### config.mk
export PLATFORM = asap7
export DESIGN_NAME = time_counters
export DESIGN_NICKNAME = d
export VERILOG_FILES = /design/src/rtl/time_counters_pkg.sv /design/src/rtl/bcd_mod_counter.sv /design/src/rtl/time_counters.sv
export SDC_FILE = /design/constraint.sdc
export NUM_CORES = 1
export LEC_CHECK = 0
export BUFFER_PORTS_ARGS = -buffer_cell BUFx4_ASAP7_75t_R
export CAP_MARGIN = 25
export CORE_MARGIN = 1
export CORE_UTILIZATION = 29
export CORNER = WC
export DETAILED_ROUTE_END_ITERATION = 6
export GPL_ROUTABILITY_DRIVEN = 0
export GPL_TIMING_DRIVEN = 0
export SLEW_MARGIN = 20
export SYNTH_ARGS = -nofsm -noshare
export SYNTH_HDL_FRONTEND = slang
export SYNTH_SLANG_ARGS = --single-unit
export TNS_END_PERCENT = 100
### constraint.sdc
# times in ps, capacitances in fF
create_clock -name i_Clock -period 1640 [get_ports i_Clock]
set_clock_uncertainty 5 [all_clocks]
set_input_delay 164 -clock i_Clock [delete_from_list [all_inputs] [get_ports i_Clock]]
set_output_delay 164 -clock i_Clock [all_outputs]
set_load 2 [all_outputs]
### src/rtl/time_counters_pkg.sv
// Shared constants and the BCD helper for the timekeeping datapath.
package time_counters_pkg;

    localparam logic [7:0] SEC_MAX  = 8'h59;
    localparam logic [7:0] MIN_MAX  = 8'h59;
    localparam logic [7:0] HOUR_MAX = 8'h23;

    localparam int EN_SEC  = 0;
    localparam int EN_MIN  = 1;
    localparam int EN_HOUR = 2;

    // Next packed-BCD value; the caller handles the full-range wrap.
    function automatic logic [7:0] bcd_inc(input logic [7:0] value);
        logic [7:0] result;
        if (value[3:0] == 4'd9) begin
            result = {value[7:4] + 4'd1, 4'd0};
        end else begin
            result = {value[7:4], value[3:0] + 4'd1};
        end
        return result;
    endfunction

endpackage

### src/rtl/bcd_mod_counter.sv
// Two-digit packed-BCD counter that wraps to 00 after MAX_BCD.
module bcd_mod_counter
    import time_counters_pkg::*;
#(
    parameter logic [7:0] MAX_BCD = 8'h59
) (
    input  logic       i_Clock,
    input  logic       i_Reset_n,
    input  logic       i_Clear,
    input  logic       i_Inc,
    output logic [7:0] o_Value,
    output logic       o_Wrap
);

    logic [7:0] value_q;
    logic [7:0] value_d;

    // Next value: clear beats increment, full-range wrap beats the digit rule.
    always_comb begin
        value_d = value_q;
        if (i_Clear) begin
            value_d = 8'h00;
        end else if (i_Inc) begin
            if (value_q == MAX_BCD) begin
                value_d = 8'h00;
            end else begin
                value_d = bcd_inc(value_q);
            end
        end else begin
            value_d = value_q;
        end
    end

    // Value register.
    always_ff @(posedge i_Clock) begin
        if (!i_Reset_n) begin
            value_q <= 8'h00;
        end else begin
            value_q <= value_d;
        end
    end

    assign o_Value = value_q;
    assign o_Wrap  = i_Inc & (value_q == MAX_BCD);

endmodule

### src/rtl/time_counters.sv
// Seconds/minutes/hours datapath with a per-second prescaler and a manual-set prescaler.
module time_counters
    import time_counters_pkg::*;
#(
    parameter int TICKS_PER_SEC = 100_000_000,
    parameter int INC_TICKS     = 50_000_000
) (
    input  logic       i_Clock,
    input  logic       i_Reset_n,
    input  logic       i_Counters_Reset,
    input  logic       i_Counters_Enable_Increment,
    input  logic [2:0] i_Counters_Enable_Count,
    output logic [7:0] o_Seconds,
    output logic [7:0] o_Minutes,
    output logic [7:0] o_Hours,
    output logic       o_Second_Tick
);

    localparam int SW = $clog2(TICKS_PER_SEC);
    localparam int IW = $clog2(INC_TICKS);
    localparam logic [SW-1:0] SEC_LAST = SW'(TICKS_PER_SEC - 1);
    localparam logic [IW-1:0] INC_LAST = IW'(INC_TICKS - 1);

    logic [SW-1:0] sec_pre_q, sec_pre_d;
    logic [IW-1:0] inc_pre_q, inc_pre_d;
    logic          tick_q, tick_d;
    logic          sec_clr_s, sec_step_s, set_fire_s;
    logic          sec_inc_s, min_inc_s, hour_inc_s;
    logic          sec_wrap_s, min_wrap_s, hour_wrap_s;

    // Prescaler next state and the raw seconds step / set-mode fire events.
    always_comb begin
        sec_pre_d  = sec_pre_q;
        inc_pre_d  = inc_pre_q;
        tick_d     = 1'b0;
        sec_clr_s  = 1'b0;
        sec_step_s = 1'b0;
        set_fire_s = 1'b0;
        if (i_Counters_Reset) begin
            sec_clr_s = 1'b1;
            sec_pre_d = '0;
            inc_pre_d = '0;
        end else if (i_Counters_Enable_Increment) begin
            if (inc_pre_q == INC_LAST) begin
                inc_pre_d  = '0;
                set_fire_s = 1'b1;
            end else begin
                inc_pre_d = inc_pre_q + 1'b1;
            end
        end else begin
            inc_pre_d = '0;
            if (i_Counters_Enable_Count[EN_SEC]) begin
                if (sec_pre_q == SEC_LAST) begin
                    sec_pre_d  = '0;
                    sec_step_s = 1'b1;
                    tick_d     = 1'b1;
                end else begin
                    sec_pre_d = sec_pre_q + 1'b1;
                end
            end else begin
                sec_pre_d = sec_pre_q;
            end
        end
    end

    // Set mode bumps each enabled field on its own; normal mode ripples carries.
    assign sec_inc_s  = set_fire_s ? i_Counters_Enable_Count[EN_SEC] : sec_step_s;
    assign min_inc_s  = set_fire_s ? i_Counters_Enable_Count[EN_MIN]
                                   : (sec_wrap_s & i_Counters_Enable_Count[EN_MIN]);
    assign hour_inc_s = set_fire_s ? i_Counters_Enable_Count[EN_HOUR]
                                   : (min_wrap_s & i_Counters_Enable_Count[EN_HOUR]);

    // Prescalers and the registered tick.
    always_ff @(posedge i_Clock) begin
        if (!i_Reset_n) begin
            sec_pre_q <= '0;
            inc_pre_q <= '0;
            tick_q    <= 1'b0;
        end else begin
            sec_pre_q <= sec_pre_d;
            inc_pre_q <= inc_pre_d;
            tick_q    <= tick_d;
        end
    end

    bcd_mod_counter #(.MAX_BCD(SEC_MAX)) u_seconds (
        .i_Clock   (i_Clock),
        .i_Reset_n (i_Reset_n),
        .i_Clear   (sec_clr_s),
        .i_Inc     (sec_inc_s),
        .o_Value   (o_Seconds),
        .o_Wrap    (sec_wrap_s)
    );

    bcd_mod_counter #(.MAX_BCD(MIN_MAX)) u_minutes (
        .i_Clock   (i_Clock),
        .i_Reset_n (i_Reset_n),
        .i_Clear   (1'b0),
        .i_Inc     (min_inc_s),
        .o_Value   (o_Minutes),
        .o_Wrap    (min_wrap_s)
    );

    bcd_mod_counter #(.MAX_BCD(HOUR_MAX)) u_hours (
        .i_Clock   (i_Clock),
        .i_Reset_n (i_Reset_n),
        .i_Clear   (1'b0),
        .i_Inc     (hour_inc_s),
        .o_Value   (o_Hours),
        .o_Wrap    (hour_wrap_s)
    );

    assign o_Second_Tick = tick_q;

    logic unused_s;
    assign unused_s = hour_wrap_s;

endmodule

Yosys cells after proc, flatten, opt, wreduce, memory -nomap -nowiden --
Index checks and enable logic that the tools add are counted.
Word-level totals: register bits after elaboration 78, bits of input ports 7, output and inout port bits 25, word-level logic and storage cells 59
Operators by class: add/sub/neg operators 8, equality and inequality tests 8, muxes and demuxes 18, bitwise gates (word level) 6, reduce and logical (&&, ||, !) cells 10
Operators with widths (number):
- $mux 8 | 6
- $add 27x1->27 const B | 1
- $eq 27x27->1 const B | 1
- $mux 27 | 1
- $add 26x1->26 const B | 1
- $eq 26x26->1 const B | 1
- $add 4x1->4 const B | 6
- $eq 8x7->1 const B | 2
- $eq 4x4->1 const B | 3
- $mux 1 | 11
- $eq 8x6->1 const B | 1
- $reduce_and 2->1 | 4
- $reduce_bool 2->1 | 3
- $and 1x1->1 | 4
- $reduce_or 2->1 | 2
- $reduce_or 4->1 | 1
- $not 1->1 | 2

Logic depth before layout (Yosys ltp) --
word-level depth 13, depth in mapped cells 10, gate-level depth less buffers 7

By module --
From an unflattened synthesis, not the netlist that was laid out.
Unflattened totals: cell total of the unflattened synthesis 441, area total of the unflattened synthesis 57.285 um^2
By module, submodules not included:
- time_counters | times used 1, cells each 280, area an instance 37.412 um^2, seq. area each 15.746 um^2
- bcd_mod_counter (u_minutes ...) | times used 2, cells each 53, area an instance 6.532 um^2, seq. area each 2.333 um^2
- bcd_mod_counter (u_hours) | times used 1, cells each 55, area an instance 6.809 um^2, seq. area each 2.333 um^2

Least setup slack after synthesis --
OpenSTA, ideal clock, no wires.
path kind in2reg, start in i_Counters_Enable_Increment, end reg sec_pre_q[24], setup time 28.1 ps, arrival time 610.5 ps, data required time 1606.9 ps, path slack 996.3 ps, stages 8, buffers on the path 2, path through BUFx2 > OR5x1 > OR5x1 > OR4x1 > BUFx3 > OR4x1 > XOR2x2 > AND2x2
Between the ends: word-level cells in the longest chain between the ends 2
RTL lines:
- from (decl) | line time_counters.sv:11 | input logic i_Counters_Enable_Increment,
- $not 1->1 (no source line)
- $reduce_and 2->1 (no source line)
- to (signal assigned) | line time_counters.sv:80 | sec_pre_q <= sec_pre_d;
- to (decl) | line time_counters.sv:24 | logic [SW-1:0] sec_pre_q, sec_pre_d;
Every way passes these cells. A chain may end at the register's enable or synchronous reset.

Worst setup path in the final report --
start reg sec_pre_q[2], end reg sec_pre_q[24]
Between the ends: word-level cells in the longest chain between the ends 2
RTL lines:
- $add 27x1->27 or $eq 27x27->1 (tied branches) | line time_counters.sv:58, time_counters.sv:53
- $mux 27 * | line time_counters.sv:53 | if (sec_pre_q == SEC_LAST) begin
Every way passes the cells marked *; elsewhere a longest branch is shown, timed or not.

==> metrics.md <==
| Metric | Value |
|---|---|
| Max FO, Critical Path | `8` |
| Max-Slew Margin vs Limit | `0.678` |
| Crit share post-route | `0.393` |
| Synth Flop Type | `DFFHQNx1` |
| Resize count post-CTS | `0` |
| I/O pin count | `32` |
| Avg Cell Area, Syn | `~0.13 um2` |
| Nets | `474` |
| Grt M3 use | `0.0985` |
| Final HPWL DP | `roughly 730 um` |
| Die Span Y | `roughly 16 um` |
| HP Class | `reg -> reg` |
| Post-route DRC | `0` |
| GR Overflow Total | `0` |
| CTS Buf Count | `9` |
| M2 global-route usage | `0.109` |
| Row cnt | `50` |
| Cell area after layout | `around 63 um2` |
| Run status | `finished clean` |
| Inserted Diodes | `0` |
| CORE AREA | `roughly 190 um2` |
| CP Launch Type | `flop` |
| Largest net degree at the start of global routing | `14` |
| Setup Buffers After CTS | `0` |
| Post-synth top cells | `DFFHQNx1, AND3x1, INVx1, NAND2x1, AND2x2` |
| VDD IR max | `about 0.33 mV` |
| Detailed Routing Iterations Pass 1 | `4` |
| Crit-path slowest cell | `DFFHQNx1` |
| DR iter-0 viols | `110` |
| Critical Path Sink Type | `flop` |
| Placed cells | `between 500 and 600` |
| Port Buffers | `29` |
| Clock Tree Root | `BUFx4` |
| First-pass GRT wire length | `between 1500 and 2000 um` |
| Register area share after synthesis | `0.411` |
| Synth Instances | `427` |
| Cell area after synthesis | `55.3 um2` |
| Clock sink count | `78` |
| Die Width | `roughly 16 um` |
| Layout Utilization | `0.341` |
| Placed cell area | `about 61 um2` |
| Most Crowded Layer GR | `M2` |
| H-Tree Level Count | `3` |
| Clock transition at the registers of the reported paths | `a little under 40 ps` |
| Worst Tran Pin Value | `103 ps` |
| Critical path class | `reg -> reg` |
| CTS tree | `done` |
| Crit-path cells | `OR4x1 -> OR5x1 -> OR5x1 -> OR4x1 -> BUFx3 -> OR4x1 -> XOR2x2 -> AND2x2` |
| Latest clock arrival within the worst-skew pair | `about 94 ps` |
| Fin. Hold Viols | `0` |
| Final slew viol count | `0` |
| Crit-path most repeated cell | `OR4x1` |
| Final Non-Filler Cells | `about 570` |
| M4 usage | `0.0143` |
| Pwr dens | `1280 nW/um2` |
| Final setup fails | `0` |
| CP arrival | `714 ps` |
| Synth Net Count | `roughly 430` |
| Async SR Flop Fraction | `0` |
| Most common cell in the netlist | `DFFHQNx1` |
| Fmax | `roughly 1.6 GHz` |
| Gr usage total | `0.0497` |
| Vias in the first global route | `3700` |
| Max-cap violation count | `0` |
| Distinct cells, synth | `27` |
| Hold path cells | `1` |
| Setup TNS | `0 ps` |
| CP required | `1710 ps` |
| Number of fill cells | `858` |
| Area grow syn2layout | `14.5%` |
| Hold buffer count at cts | `0` |
| LEAKAGE | `~0.9 uW` |
| Crit path buffers/inverters | `1` |
| Post-DR vias/cell | `about 6.7` |
| Synth Warn # | `1` |
| Synth area leader | `DFFHQNx1` |
| Routed length per instance | `between 1.5 and 2 um` |
| Worst-case clock buffer depth | `2` |
| Minimum clock period | `between 600 and 700 ps` |
| Post-synth top area share | `0.411` |
| Slowest stage delay, CP | `a little over 100 ps` |
| Worst path top cell family by delay | `simple AND/OR/NAND/NOR gates` |
| Synth area leaders | `DFFHQNx1, AND3x1, NAND2x1, AND2x2, OR3x1` |
| Starting Density | `0.297` |
| Vias | `about 3800` |
| RSZ-0062 raised after global routing | `false` |
| R2R depth | `8` |
| Die area | `250 um2` |
| Yosys reg bits | `a little under 80` |
| Share of cells above drive strength 1 | `0.318` |
| Stages on the worst setup path | `8` |
| Final wirelength | `approximately 1000 um` |
| Routed Antenna Nets | `0` |
| Reg2Reg Setup Slack | `roughly 1000 ps` |
## through the flow
step           power, uW  hold slack [ps]  setup slack [ps]
6_report            81.3             86.4               996
5_1_grt             83.3             91.4               980
4_1_cts             81.8             86.9               995
3_5_place_dp        48.8             86.9               953
3_3_place_gp        48.8             85.7               958
2_1_floorplan       48.2             81.3               996
## layout make-up
type | instances | area (um2) | area share
Timing Repair Buffer | 29 | 2.96 | 0.0467
Multi-Input combinational cell | 295 | 29.6 | 0.468
Tap cell | 100 | 2.92 | 0.0461
Buffer | 19 | 1.40 | 0.0221
Sequential cell | 78 | 22.7 | 0.359
Clock buffer | 14 | 1.95 | 0.0309
Inverter | 35 | 1.53 | 0.0242
Clock inverter | 2 | 0.204 | 0.00322
## logic make-up (layout without fill, tap and decap cells)
logic type / Yosys count / in the layout / synth area share
AO/OA/AOI/OAI: 50 / 50 / 0.101
XOR/XNOR: 17 / 17 / 0.0493
buffers and inverters: 54 / 99 / 0.0530
flip-flops: 78 / 78 / 0.411
AND/OR/NAND/NOR: 228 / 228 / 0.385
## worst reg2reg max path, stage delays in order (launching register included)
cell,delay (ps)
DFFHQNx1,102
OR4x1,78
OR5x1,97
OR5x1,95
OR4x1,64
BUFx3,40
OR4x1,65
XOR2x2,52
AND2x2,28
## metal layers
layer  routed length [um]  vias up
M1                      -     1579
M2                    407     2078
M3                    474      149
M4                     72       29
M5                     29        0
M6                      0        0
M7                      0        -
## where the power goes
group	leakage (uW)	switching (uW)	internal (uW)	total [uW]
logic	0.644	1.28	0.681	2.61
registers	0.195	0.0721	44.1	44.4
clock network	0.0396	15.9	18.4	34.3
## final timing paths
check / endpoint / start
min: inc_pre_q[24]$_SDFF_PP0_ / inc_pre_q[24]$_SDFF_PP0_
max: sec_pre_q[24]$_SDFFE_PP0P_ / sec_pre_q[2]$_SDFFE_PP0P_
min reg2reg: inc_pre_q[24]$_SDFF_PP0_ / inc_pre_q[24]$_SDFF_PP0_
max reg2reg: sec_pre_q[24]$_SDFFE_PP0P_ / sec_pre_q[2]$_SDFFE_PP0P_
## registers in the layout, summed over array words and instances, names as in the netlist
register,flops
sec_pre_q,27
inc_pre_q,26
u_hours.o_Value,8
u_minutes.o_Value,8
u_seconds.o_Value,8
o_Second_Tick,1
## cells in the final DEF, fill, tap and decap left out, types with 11 or more instances in the layout
master    netlist  routed
INVx1          35      35
NAND2x1        32      32
AND4x1         18      18
OAI21x1        13      13
AND2x2         31      31
DFFHQNx1       78      78
AND3x1         54      54
OR4x1          13      13
OR2x2          20      20
BUFx2          18      19
BUFx4           0      38
AND5x1         11      11
OR3x1          25      25
NOR2x1         13      13
No activity file was read; power rests on OpenSTA's default activity.
